**config.mk**
```make
export PLATFORM = asap7
export DESIGN_NAME = dsi_hs_rx_byte_aligner
export DESIGN_NICKNAME = d
export VERILOG_FILES = /design/src/rtl/dsi_hs_rx_byte_aligner.sv
export SDC_FILE = /design/constraint.sdc
export NUM_CORES = 1
export LEC_CHECK = 0
export ABC_CLOCK_PERIOD_IN_PS = 468
export BUFFER_PORTS_ARGS = -buffer_cell BUFx2_ASAP7_75t_R
export CORE_ASPECT_RATIO = 1.25
export CORE_MARGIN = 2.5
export CORE_UTILIZATION = 40
export CORNER = WC
export CTS_CLUSTER_DIAMETER = 5
export DETAILED_ROUTE_END_ITERATION = 6
export GPL_ROUTABILITY_DRIVEN = 1
export PLACE_DENSITY = 0.61
export SLEW_MARGIN = 20
export SYNTH_ARGS = -nofsm -noshare
export SYNTH_HDL_FRONTEND = slang
export SYNTH_SLANG_ARGS = --single-unit
```
**constraint.sdc**
```tcl
# times in ps, capacitances in fF
create_clock -name rx_clock_logic -period 468 [get_ports rx_clock_logic]
set_input_delay 23.4 -clock rx_clock_logic [delete_from_list [all_inputs] [get_ports rx_clock_logic]]
set_output_delay 23.4 -clock rx_clock_logic [all_outputs]
set_load 1 [all_outputs]
```
**src/rtl/dsi_hs_rx_byte_aligner.sv**
```systemverilog
// DSI HS receive byte aligner: hunts the HS sync byte in a raw deserialized stream and locks its bit offset.
// Optional macro DSI_RX_SYNC_TOLERANT_EN also accepts a sync byte with a single flipped bit.
module dsi_hs_rx_byte_aligner #(
    parameter logic [7:0] SYNC_BYTE      = 8'hB8,
    parameter int         TIMEOUT_CYCLES = 1024
) (
    input  logic       rx_clock_logic,
    input  logic       rst,
    input  logic [7:0] rx_in,
    input  logic       hs_active,
    output logic [7:0] byte_out,
    output logic       byte_valid,
    output logic       sync_locked,
    output logic       sync_err,
    output logic [2:0] bit_offset
);

    localparam int CNT_W = $clog2(TIMEOUT_CYCLES + 1);
    localparam logic [CNT_W-1:0] CNT_LAST = CNT_W'(TIMEOUT_CYCLES - 1);

    typedef enum logic [1:0] {
        ST_IDLE,
        ST_HUNT,
        ST_LOCKED,
        ST_ERR
    } state_t;

    state_t           state_reg, state_next;
    logic [7:0]       prev_reg;
    logic [CNT_W-1:0] cnt_reg, cnt_next;
    logic [7:0]       byte_out_reg, byte_out_next;
    logic             byte_valid_reg, byte_valid_next;
    logic             sync_locked_reg, sync_locked_next;
    logic             sync_err_reg, sync_err_next;
    logic [2:0]       bit_offset_reg, bit_offset_next;

    logic [15:0] win;
    logic [7:0]  exact_hit;
    logic [7:0]  tol_hit;
    logic [7:0]  sel_hit;
    logic        hit_any;
    logic [2:0]  hit_k;

    assign win = {rx_in, prev_reg};

    generate
        for (genvar gi = 0; gi < 8; gi++) begin : g_cand
            logic [7:0] cand;
            assign cand          = win[gi+7:gi];
            assign exact_hit[gi] = (cand == SYNC_BYTE);
`ifdef DSI_RX_SYNC_TOLERANT_EN
            assign tol_hit[gi]   = ($countones(cand ^ SYNC_BYTE) == 1);
`else
            assign tol_hit[gi]   = 1'b0;
`endif
        end
    endgenerate

    // Exact matches at any offset outrank 1-bit matches; within a class the lowest k wins.
    always_comb begin
        sel_hit = (|exact_hit) ? exact_hit : tol_hit;
        hit_any = |sel_hit;
        hit_k   = 3'd0;
        for (int i = 7; i >= 0; i--) begin
            if (sel_hit[i]) begin
                hit_k = 3'(i);
            end
        end
    end

    always_comb begin
        state_next       = state_reg;
        cnt_next         = cnt_reg;
        byte_out_next    = byte_out_reg;
        byte_valid_next  = 1'b0;
        sync_locked_next = 1'b0;
        sync_err_next    = sync_err_reg;
        bit_offset_next  = bit_offset_reg;
        if (!hs_active) begin
            state_next    = ST_IDLE;
            sync_err_next = 1'b0;
        end else begin
            case (state_reg)
                ST_IDLE: begin
                    state_next    = ST_HUNT;
                    cnt_next      = '0;
                    sync_err_next = 1'b0;
                end
                ST_HUNT: begin
                    if (hit_any) begin
                        state_next       = ST_LOCKED;
                        bit_offset_next  = hit_k;
                        sync_locked_next = 1'b1;
                    end else if (cnt_reg >= CNT_LAST) begin
                        state_next    = ST_ERR;
                        sync_err_next = 1'b1;
                    end else begin
                        // Leaving HUNT at CNT_LAST keeps the counter from ever wrapping.
                        cnt_next = cnt_reg + 1'b1;
                    end
                end
                ST_LOCKED: begin
                    byte_out_next    = win[bit_offset_reg +: 8];
                    byte_valid_next  = 1'b1;
                    sync_locked_next = 1'b1;
                end
                default: begin
                    state_next = ST_ERR;
                end
            endcase
        end
    end

    always_ff @(posedge rx_clock_logic) begin
        if (rst) begin
            state_reg       <= ST_IDLE;
            prev_reg        <= '0;
            cnt_reg         <= '0;
            byte_out_reg    <= '0;
            byte_valid_reg  <= 1'b0;
            sync_locked_reg <= 1'b0;
            sync_err_reg    <= 1'b0;
            bit_offset_reg  <= '0;
        end else begin
            state_reg       <= state_next;
            prev_reg        <= rx_in;
            cnt_reg         <= cnt_next;
            byte_out_reg    <= byte_out_next;
            byte_valid_reg  <= byte_valid_next;
            sync_locked_reg <= sync_locked_next;
            sync_err_reg    <= sync_err_next;
            bit_offset_reg  <= bit_offset_next;
        end
    end

    assign byte_out    = byte_out_reg;
    assign byte_valid  = byte_valid_reg;
    assign sync_locked = sync_locked_reg;
    assign sync_err    = sync_err_reg;
    assign bit_offset  = bit_offset_reg;

endmodule

```
* Word level (Yosys, flattened, before mapping)
Index checks and enable logic that the tools add are counted.
** Storage, ports and cells
- Bits in registers :: 35
- Latch bits :: 0
- Bits in writable memories :: 0
- Memory bits (read-only) :: 0
- Input port bits :: 11
- Output and inout port bits :: 14
- Word-level logic and storage cells :: 58
- Memories kept :: 0
** Operators by class
- Add/subtract/negate cells :: 1
- Multiply operators :: 0
- Divide/modulo/power cells :: 0
- Order comparisons :: 1
- Equal/unequal tests :: 14
- Shifts and indexed selects :: 1
- Multiplexer cells :: 21
- Bitwise operators :: 2
- Reductions and logical operators :: 10
** Operators with widths (count)
- $eq 8x8->1 const B :: 8
- $mux 3 :: 8
- $mux 11 :: 2
- $pmux 11 s2 :: 1
- $reduce_or 8->1 :: 2
- $shiftx 16x4->8 :: 1
- $add 11x1->11 const B :: 1
- $ge 11x10->1 const B :: 1
- $mux 8 :: 1
- $ne 2x2->1 const B :: 3
- $pmux 2 s3 :: 1
- $reduce_and 3->1 :: 2
- $mux 1 :: 4
- $mux 2 :: 2
- $pmux 1 s2 :: 2
- $reduce_and 2->1 :: 2
- $reduce_and 4->1 :: 1
- $ne 3x3->1 const B :: 1
- $eq 2x1->1 const B :: 1
- $eq 2x2->1 const B :: 1
- $logic_not 2->1 :: 1
- $not 1->1 :: 2
- $reduce_bool 2->1 :: 1
- $reduce_or 2->1 :: 1

* Logic depth before layout (Yosys ltp)
Gate-level depths: netlist (run 1).
- Depth after elaboration :: 11
- Gate-level depth with buffers :: 7
- Depth with buffers taken out :: 6

* Worst setup path after synthesis (run 1)
OpenSTA, ideal clock, no wires.
- Path type :: register -> register
- From :: register cnt_reg[0]
- To :: register cnt_reg[3]
- Setup time :: 28.2 ps
- Data arrival time :: 395.2 ps
- Data required time :: 439.8 ps
- Setup slack :: 44.6 ps
- Stages on the path, launching flop included :: 7
- Path buffers :: 0
- Clock period less this slack :: 423.4 ps
- Cells stage by stage :: DFFHQNx1 > OR3x2 > OA31x2 > AND2x4 > AND5x2 > AND5x1 > OA21x2
** On the way
- Word-level cells in the longest chain between the ends :: 4
- Elaborated cells on any way between the ends :: 7
- Those cells by class :: 1 x add/sub; 1 x order compare; 1 x eq/ne; 3 x mux; 1 x reduce/logical
** RTL lines
- start, declared :: RTL line 30 : logic [CNT_W-1:0] cnt_reg, cnt_next;
- start signal, assigned :: RTL line 127 : cnt_reg <= cnt_next;
- $add 11x1->11 :: RTL line 99 : cnt_next = cnt_reg + 1'b1;
- $mux 11 :: RTL line 94 : end else if (cnt_reg >= CNT_LAST) begin
- $mux 11 :: RTL line 90 : if (hit_any) begin
- $pmux 11 s2 :: RTL line 83 : case (state_reg)
Parallel ways exist; a longest one is shown, timed or not. The select of a mux whose other input is x is not followed.
A chain may end at the register's enable or synchronous reset.

* Worst setup path in the final report (run 1)
- From :: register prev_reg[5], in the netlist g_cand[0].cand[5]
- To :: register cnt_reg[1]
** On the way
- Word-level cells in the longest chain between the ends :: 6
- Elaborated cells on any way between the ends :: 11
- Those cells by class :: 7 x eq/ne; 1 x mux; 3 x reduce/logical
** RTL lines
- start, declared :: RTL line 29 : logic [7:0] prev_reg;
- start signal, assigned :: RTL line 126 : prev_reg <= rx_in;
- $eq 8x8->1 :: RTL line 50 : assign exact_hit[gi] = (cand == SYNC_BYTE);
- $reduce_or 8->1 :: RTL line 61 : sel_hit = (|exact_hit) ? exact_hit : tol_hit;
- $mux 8 * :: RTL line 61
- $reduce_or 8->1 * :: RTL line 62 : hit_any = |sel_hit;
- $ne 2x2->1 (no source line) *
- $reduce_and 4->1 (no source line) *
Mark *: on every way between the ends. The rest lies on a longest branch, timed or not.

==> impl_metrics.json, run 1 <==
{
  "wirelength_m2_um": 275,
  "core-area_um2": 77.7,
  "irDropWorstVdd_uv": 1030,
  "grt_pass1_vias": 2325,
  "clockBufferDepth": 2,
  "numPortBuffers": 24,
  "post-cts-setup-buffers": 0,
  "detail_route.drc_violations": 0,
  "layout_commonest_cell": "BUFx2",
  "async_flop_share_pct": 0,
  "ys_ff_latch": 35,
  "netlist_area_um2": 32.6,
  "setup_tns_ps": 0,
  "gp_congestion": 0.533,
  "path_max_fanout": 7,
  "crit_path_end_kind": "flip-flop",
  "antenna_cells": 0,
  "die_area_um2": 197,
  "grt_overflow": 0,
  "fin_worst_skew_ps": 9.35,
  "vias_per_cell": 6.66,
  "cp.arrival_ps": 522,
  "synthSimpleGateAreaFrac_pct": 28.1,
  "grt_util_all_layers_pct": 4.27,
  "tightest_slew_ps": 154,
  "cts.clk_slew.worst_paths_ps": 53,
  "crit_family": "simple AND/OR/NAND/NOR gates",
  "layout.nets": 326,
  "grt_max_degree": 17,
  "synth_comb_area_leader": "compound AO/OA/AOI/OAI gates",
  "routedWlPerCell_um": 1.80,
  "synth_ff_type": "DFFHQNx1",
  "power_density_mw_per_mm2": 3300,
  "ant_nets": 0,
  "dp_hpwl_um": 534,
  "synth_compound_area_share_pct": 31.3,
  "min_path_type": "in2reg",
  "synth_adder_area_share_pct": 0,
  "startpoint_type": "flip-flop",
  "slew_violations": 0,
  "path_buf_inv": 1,
  "slowest_delay_ps": 110,
  "drt-total-wl_um": 696,
  "maxCapViolations": 0,
  "syn_nets": 283,
  "numClockSinks": 35,
  "setup-violations-final": 0,
  "finalCritPeriodShare_pct": 94.5,
  "fin_crit_ps": 442,
  "fmax_mhz": 2260,
  "final_cell_mix": "BUFx2 (54), INVx1 (44), DFFHQNx1 (35)",
  "hold_buffers": 13,
  "routed-wl-m4_um": 56,
  "drive_gt1_share_pct": 45.1,
  "first_pass_iters": 2,
  "via_count": 2578,
  "drtIter0Drc": 92,
  "largest_reg_flops": 11,
  "hold_violations": 0,
  "die_w_um": 13.1,
  "initial_utilization_pct": 42.0,
  "ys_seq_area_share_pct": 31.3,
  "ys_warn_count": 1,
  "syn_inst": 272,
  "required_ps": 548,
  "timing.critical_path.cells": "INVx1, AND4x1, OA21x2, OR5x1, OA211x2, OA21x2",
  "cts-resized-gates": 0,
  "area_delta_synth_final_pct": 16.0,
  "cts_tree": "done",
  "m3WireLength_um": 349,
  "p_leak_nw": 484,
  "avgSynthCellArea_um2": 0.120,
  "status": "finished, final reports clean",
  "max-slew-margin-rel_pct": 51.9,
  "path_common_cell": "OA21x2",
  "cp_slowest_cell": "DFFHQNx1",
  "path_class": "reg2reg",
  "fp.dieH_um": 15.1,
  "cts_buffers": 5,
  "root_buffer": "BUFx2",
  "fp-row-count": 36,
  "synth_xor_area_share_pct": 0,
  "htree_levels": 2,
  "grt_setup_unrepaired": "no",
  "finalPower_mw": 0.125,
  "num_io_pins": 25,
  "setup_ws_ps": 26.0,
  "yosysUniqueCellTypes": 31,
  "grt_first_pass_wirelength_mm": 1.10,
  "clock_latency_ps": 79,
  "place_ws_ps": 31.3
}
[cells in the mapped netlist, types with 2 or more instances]
| master | n | area share [%] |
|---|---|---|
| BUFx2 | 11 | 2.5 |
| NAND2x1 | 22 | 5.9 |
| OA21x2 | 19 | 5.9 |
| AND4x1 | 12 | 3.8 |
| OR3x1 | 7 | 1.9 |
| AND4x2 | 10 | 3.6 |
| OAI21x1 | 7 | 2.5 |
| OA211x2 | 28 | 10 |
| AND5x1 | 3 | 1.1 |
| OR2x4 | 3 | 1.1 |
| DFFHQNx1 | 35 | 31 |
| BUFx3 | 2 | 0.54 |
| AND2x2 | 16 | 4.3 |
| AOI21x1 | 2 | 0.71 |
| AND2x4 | 2 | 0.89 |
| NOR2x1 | 5 | 1.3 |
| AOI221x1 | 2 | 1.3 |
| OR2x2 | 2 | 0.54 |
| INVx1 | 44 | 5.9 |
| AOI211x1 | 9 | 4.8 |
| AND3x1 | 4 | 1.1 |
| AO21x1 | 18 | 4.8 |
[stage by stage]
step	util (%)	cell area (um^2)	hold slack, ps	cells
4_1_cts	48.7	37.8	5.46	387
5_1_grt	48.7	37.8	2.22	387
3_3_place_gp	46.8	36.4	59.0	367
2_1_floorplan	-	32.6	33.0	272
6_report	48.7	37.8	6.82	387
3_5_place_dp	46.8	36.4	59.4	367
[cell type report]
cell class / count / area, um^2
multi-input cells: 179 / 19.4
clock inverters: 1 / 0.0729
repair buffers: 50 / 3.73
fillers: 442 / 39.8
well taps: 72 / 2.10
flip-flops and latches: 35 / 10.2
inverters: 44 / 1.92
clock buffers: 6 / 0.437
[power breakdown]
| group | internal, mW | total, mW | switching (mW) |
|---|---|---|---|
| combinational | 0.00894 | 0.0195 | 0.0102 |
| sequential | 0.0700 | 0.0715 | 0.00137 |
| clock | 0.0109 | 0.0340 | 0.0231 |
[path summary, 6_finish.rpt]
check / from / endpoint / slack, ps / cells past startpoint
setup / recovery: g_cand[0].cand[5]$_SDFF_PP0_ / cnt_reg[1]$_SDFFE_PP0P_ / 26 / 6
hold / removal: rst / bit_offset[0]$_SDFFE_PP0P_ / 7 / 3
setup reg to reg: g_cand[0].cand[5]$_SDFF_PP0_ / cnt_reg[1]$_SDFFE_PP0P_ / 26 / 6
hold reg to reg: sync_err$_SDFFE_PP0P_ / sync_err$_SDFFE_PP0P_ / 84 / 1
[worst min-delay path: stages]
cell	delay, ps
BUFx2	19
BUFx2	47
AOI211x1	23
[per-layer routing]
layer | vias up | part of all wire, % | GRT usage [%]
M7 | - | 0 | 0
M6 | 0 | 0 | 0
M5 | 0 | 2.0 | 0.956
M4 | 18 | 8.0 | 1.93
M3 | 105 | 50 | 8.92
M2 | 1405 | 40 | 8.81
M1 | 1050 | - | -
[cells by family after synthesis]
family	count (synthesis)
and+or+nand+nor	92
AOI/OAI and AO/OA	87
buffers and inverters	58
DFF	35
Power figures use the tool's default switching activity.
==> inputs of run 2 (changes only) <==
--- a/config.mk
+++ b/config.mk
@@ -7,7 +7,7 @@
 export LEC_CHECK = 0
 export ABC_CLOCK_PERIOD_IN_PS = 468
 export BUFFER_PORTS_ARGS = -buffer_cell BUFx2_ASAP7_75t_R
-export CORE_ASPECT_RATIO = 1.25
+export CORE_ASPECT_RATIO = 1.2
 export CORE_MARGIN = 2.5
 export CORE_UTILIZATION = 40
 export CORNER = WC
==> run 2 against run 1 <==
Final cell count unchanged. Combinational power about the same. Core utilization up 0.66 points. Clock skew up 0.078 ps. Critical endpoint is now cnt_reg[8]$_SDFFE_PP0P_.
==> impl_metrics.json, run 2 (same netlist as run 1, synthesis figures left out) <==
{
  "grt_first_pass_wirelength_mm": 1.11,
  "layout_commonest_cell": "BUFx2",
  "cts_tree": "done",
  "vias_per_cell": 6.53,
  "grt_setup_unrepaired": "no",
  "cts_buffers": 5,
  "cp.arrival_ps": 502,
  "finalCritPeriodShare_pct": 94.8,
  "routedWlPerCell_um": 1.75,
  "fp.dieH_um": 14.9,
  "dp_hpwl_um": 516,
  "grt_max_degree": 30,
  "root_buffer": "BUFx2",
  "htree_levels": 2,
  "fin_crit_ps": 444,
  "path_buf_inv": 0,
  "drive_gt1_share_pct": 45.4,
  "fin_worst_skew_ps": 9.42,
  "area_delta_synth_final_pct": 16.6,
  "initial_utilization_pct": 42.3,
  "path_class": "reg2reg",
  "nFillCells": 427,
  "irDropWorstVdd_uv": 1030,
  "core-area_um2": 77.1,
  "setup-violations-final": 0,
  "power_density_mw_per_mm2": 3500,
  "gp_congestion": 0.515,
  "drtIter0Drc": 42,
  "via_count": 2526,
  "crit_path_end_kind": "flip-flop",
  "slowest_delay_ps": 102,
  "post-cts-setup-buffers": 0,
  "setup_tns_ps": 0,
  "place_inst": 363,
  "largest_reg_flops": 11,
  "grt_overflow": 0,
  "cts.clk_slew.worst_paths_ps": 54,
  "numClockSinks": 35,
  "numPortBuffers": 24,
  "fp-row-count": 35,
  "hold_violations": 0,
  "cts-resized-gates": 0,
  "drt-total-wl_um": 678,
  "area.sequential_um2": 10.2,
  "status": "finished, final reports clean",
  "die_area_um2": 197,
  "p_leak_nw": 488,
  "max-slew-margin-rel_pct": 65.2,
  "final_cell_mix": "BUFx2 (57), INVx1 (44), DFFHQNx1 (35)",
  "hold_buffers": 14,
  "tightest_slew_ps": 111,
  "min_path_type": "in2reg",
  "finalPower_mw": 0.133,
  "place_ws_ps": 33.0,
  "fmax_mhz": 2250,
  "ant_nets": 0,
  "path_max_fanout": 10,
  "clockBufferDepth": 2,
  "whs_ps": 1.87,
  "die_w_um": 13.2,
  "slew_violations": 0,
  "setup_ws_ps": 24.5,
  "timing.critical_path.cells": "OR4x2, OA31x2, AND2x4, AND5x2, AND5x1, OA21x2",
  "required_ps": 526,
  "grt_util_all_layers_pct": 4.16,
  "multi_input_area_um2": 19.4,
  "antenna_cells": 0,
  "first_pass_iters": 4,
  "instances_no_fill": 387,
  "clock_latency_ps": 80,
  "layout.nets": 327,
  "num_io_pins": 25,
  "maxCapViolations": 0,
  "grt_pass1_vias": 2219,
  "detail_route.drc_violations": 0,
  "cp_slowest_cell": "DFFHQNx1",
  "startpoint_type": "flip-flop",
  "crit_family": "simple AND/OR/NAND/NOR gates"
}
run 2: worst paths after layout:
check	end	start	slack, ps	cells after the start
worst max-delay path	cnt_reg[8]$_SDFFE_PP0P_	cnt_reg[4]$_SDFFE_PP0P_	24	6
worst min-delay path	bit_offset[1]$_SDFFE_PP0P_	rst	2	3
worst max register to register	cnt_reg[8]$_SDFFE_PP0P_	cnt_reg[4]$_SDFFE_PP0P_	24	6
worst min register to register	byte_out[7]$_SDFFE_PP0P_	byte_out[7]$_SDFFE_PP0P_	85	1
run 2: final cells by class:
type / instances / share of cell area, %
Multi-Input combinational cell: 179 / 50.9
Sequential cell: 35 / 26.8
Timing Repair Buffer: 51 / 9.96
Tap cell: 70 / 5.36
Inverter: 44 / 5.06
Clock buffer: 8 / 1.88
run 2: worst min-delay path: stages:
cell      delay [ps]
BUFx2             19
BUFx2             44
AOI211x1          22
run 2: metrics by stage:
stage	utilization (%)	instance area (um^2)
3_5_place_dp	46.9	36.2
3_3_place_gp	46.9	36.2
2_1_floorplan	-	32.6
5_1_grt	49.4	38.1
4_1_cts	49.2	37.9
6_report	49.4	38.1
run 2: per-layer routing:
layer	GRT usage, %	share of wire, %	vias up	wire length (um)
M1	-	-	1053	-
M2	9.65	43	1344	290
M3	7.95	47	112	322
M4	1.51	7.5	17	51
M5	1.04	1.9	0	13
M6	0	0	0	0
M7	0	0	-	0
run 2: power breakdown:
part | switching (mW) | internal (mW) | total, mW
Clock | 0.0234 | 0.0187 | 0.0421
Combinational | 0.0101 | 0.00907 | 0.0196
Sequential | 0.00138 | 0.0700 | 0.0715
Total | 0.0349 | 0.0978 | 0.133
==> inputs of run 3 (changes only) <==
--- a/config.mk
+++ b/config.mk
@@ -7,14 +7,17 @@
 export LEC_CHECK = 0
 export ABC_CLOCK_PERIOD_IN_PS = 468
 export BUFFER_PORTS_ARGS = -buffer_cell BUFx2_ASAP7_75t_R
+export CELL_PAD_IN_SITES_DETAIL_PLACEMENT = 1
+export CELL_PAD_IN_SITES_GLOBAL_PLACEMENT = 2
 export CORE_ASPECT_RATIO = 1.2
 export CORE_MARGIN = 2.5
-export CORE_UTILIZATION = 40
+export CORE_UTILIZATION = 38
 export CORNER = WC
 export CTS_CLUSTER_DIAMETER = 5
 export DETAILED_ROUTE_END_ITERATION = 6
 export GPL_ROUTABILITY_DRIVEN = 1
-export PLACE_DENSITY = 0.61
+export PLACE_DENSITY = 0.82
+export SKIP_LAST_GASP = 1
 export SLEW_MARGIN = 20
 export SYNTH_ARGS = -nofsm -noshare
 export SYNTH_HDL_FRONTEND = slang
==> run 3 against run 2 <==
Die area is 3.4% higher. Critical path depth stayed put. Sequential power hardly changed. Sequential share of layout area hardly changed. Clock skew is 1.4 ps lower. Core utilization is 2.6 points lower. Register-to-register slack better by 3 ps. Power is 1.8% lower. Clock power is 6.4% lower. Critical endpoint unchanged.
==> impl_metrics.json, run 3 (same netlist as run 1, synthesis figures left out) <==
{
  "min_to": "g_cand[0].cand[4]$_SDFF_PP0_",
  "area_delta_synth_final_pct": 16.6,
  "cts_buffers": 5,
  "drtIter0Drc": 40,
  "path_max_fanout": 10,
  "nFillCells": 568,
  "cp_slowest_cell": "DFFHQNx1",
  "fp-row-count": 36,
  "numPortBuffers": 24,
  "routedWlPerCell_um": 1.90,
  "detail_route.drc_violations": 0,
  "setup-violations-final": 0,
  "rrSetupSlack_ps": 28,
  "p_leak_nw": 485,
  "clock_latency_ps": 79,
  "largest_reg_flops": 11,
  "status": "finished, final reports clean",
  "fmax_mhz": 2270,
  "cts_tree": "done",
  "setup_ws_ps": 27.9,
  "finalCritPeriodShare_pct": 94.0,
  "slowest_delay_ps": 104,
  "die_area_um2": 204,
  "crit_path_end_kind": "flip-flop",
  "min_path_type": "in2reg",
  "maxCapViolations": 0,
  "gp_congestion": 0.530,
  "slew_violations": 0,
  "first_pass_iters": 2,
  "cts.clk_slew.worst_paths_ps": 52,
  "instances_no_fill": 389,
  "grt_util_all_layers_pct": 4.40,
  "timing.critical_path.cells": "OR4x2, OA31x2, AND2x4, AND5x2, AND5x1, OA21x2",
  "required_ps": 532,
  "layout_commonest_cell": "BUFx2",
  "finalPower_mw": 0.131,
  "root_buffer": "BUFx2",
  "die_w_um": 13.5,
  "num_io_pins": 25,
  "vias_per_cell": 6.43,
  "fin_area_um2": 38.0,
  "place_ws_ps": 32.5,
  "fp.dieH_um": 15.2,
  "grt_overflow": 0,
  "clockBufferDepth": 2,
  "grt_setup_unrepaired": "no",
  "numClockSinks": 35,
  "antenna_cells": 0,
  "place_inst": 366,
  "fin_crit_ps": 440,
  "drive_gt1_share_pct": 45.4,
  "final_cell_mix": "BUFx2 (56), INVx1 (44), DFFHQNx1 (35)",
  "setup_tns_ps": 0,
  "finish.utilization_pct": 46.8,
  "htree_levels": 2,
  "fin_worst_skew_ps": 8.06,
  "max-slew-margin-rel_pct": 50.9,
  "power_density_mw_per_mm2": 3440,
  "path_class": "reg2reg",
  "grt_first_pass_wirelength_mm": 1.17,
  "area.sequential_um2": 10.2,
  "irDropWorstVdd_uv": 1140,
  "hold_path_depth": 3,
  "cp.arrival_ps": 504,
  "dp_hpwl_um": 569,
  "drt-total-wl_um": 738,
  "layout.nets": 327,
  "initial_utilization_pct": 40.1,
  "reg2regPathDepth": 6,
  "startpoint_type": "flip-flop",
  "grt_pass1_vias": 2358,
  "ant_nets": 0,
  "reg2reg_from": "cnt_reg[4]$_SDFFE_PP0P_",
  "cts-resized-gates": 0,
  "via_count": 2503,
  "tightest_slew_ps": 157,
  "whs_ps": 5.11,
  "hp-start": "rx_in[4]",
  "reg2reg_to": "cnt_reg[8]$_SDFFE_PP0P_",
  "multi_input_area_um2": 19.4,
  "placed_cell_area_um2": 36.3,
  "core-area_um2": 81.4,
  "grt_max_degree": 29,
  "hold_violations": 0
}
[run 3: cell types whose count changed in the layout (fill, tap and decap cells not counted)]
cell,before,now
BUFx10,1,0
BUFx6f,1,0
BUFx2,57,56
BUFx4f,0,2
BUFx5,0,1
[run 3: cell type report]
class | instances | area share (%)
multi-input cells | 179 | 50.9
flip-flops and latches | 35 | 26.8
repair buffers | 51 | 9.89
well taps | 72 | 5.52
inverters | 44 | 5.06
clock buffers | 8 | 1.76
[run 3: worst max path at each step]
stage | startpoint | to
after floorplan | cnt_reg[0]$_SDFFE_PP0P_ | cnt_reg[3]$_SDFFE_PP0P_
after global placement | cnt_reg[4]$_SDFFE_PP0P_ | cnt_reg[3]$_SDFFE_PP0P_
after detailed placement | cnt_reg[4]$_SDFFE_PP0P_ | cnt_reg[8]$_SDFFE_PP0P_
after CTS | cnt_reg[4]$_SDFFE_PP0P_ | cnt_reg[1]$_SDFFE_PP0P_
after global routing | cnt_reg[4]$_SDFFE_PP0P_ | cnt_reg[3]$_SDFFE_PP0P_
final | cnt_reg[4]$_SDFFE_PP0P_ | cnt_reg[8]$_SDFFE_PP0P_
[run 3: power breakdown]
part / total (mW) / switching (mW) / internal (mW)
logic: 0.0200 / 0.0105 / 0.00915
registers: 0.0714 / 0.00128 / 0.0700
clock network: 0.0394 / 0.0233 / 0.0162
[run 3: worst max-delay path: cells and delay by family, from the launching register on]
| family | cells | cell delay, ps |
|---|---|---|
| simple gates | 4 | 228 |
| compound gates | 2 | 92 |
| flops | 1 | 104 |
[run 3: timing repair]
action	4_1_cts	5_1_grt
hold buffers	13	2
endpoints found under the hold margin	17	2
setup buffers	0	0
[run 3: routing by layer]
layer  track usage [%]  part of all wire [%]  routed length (um)  up-vias
M4                1.62                   5.1                  38       14
M3                8.71                    48                 356       67
M5                1.13                   2.2                  16        0
M6                   0                     0                   0        0
M7                   0                     0                   0        -
M2                9.81                    44                 326     1369
M1                   -                     -                   -     1053
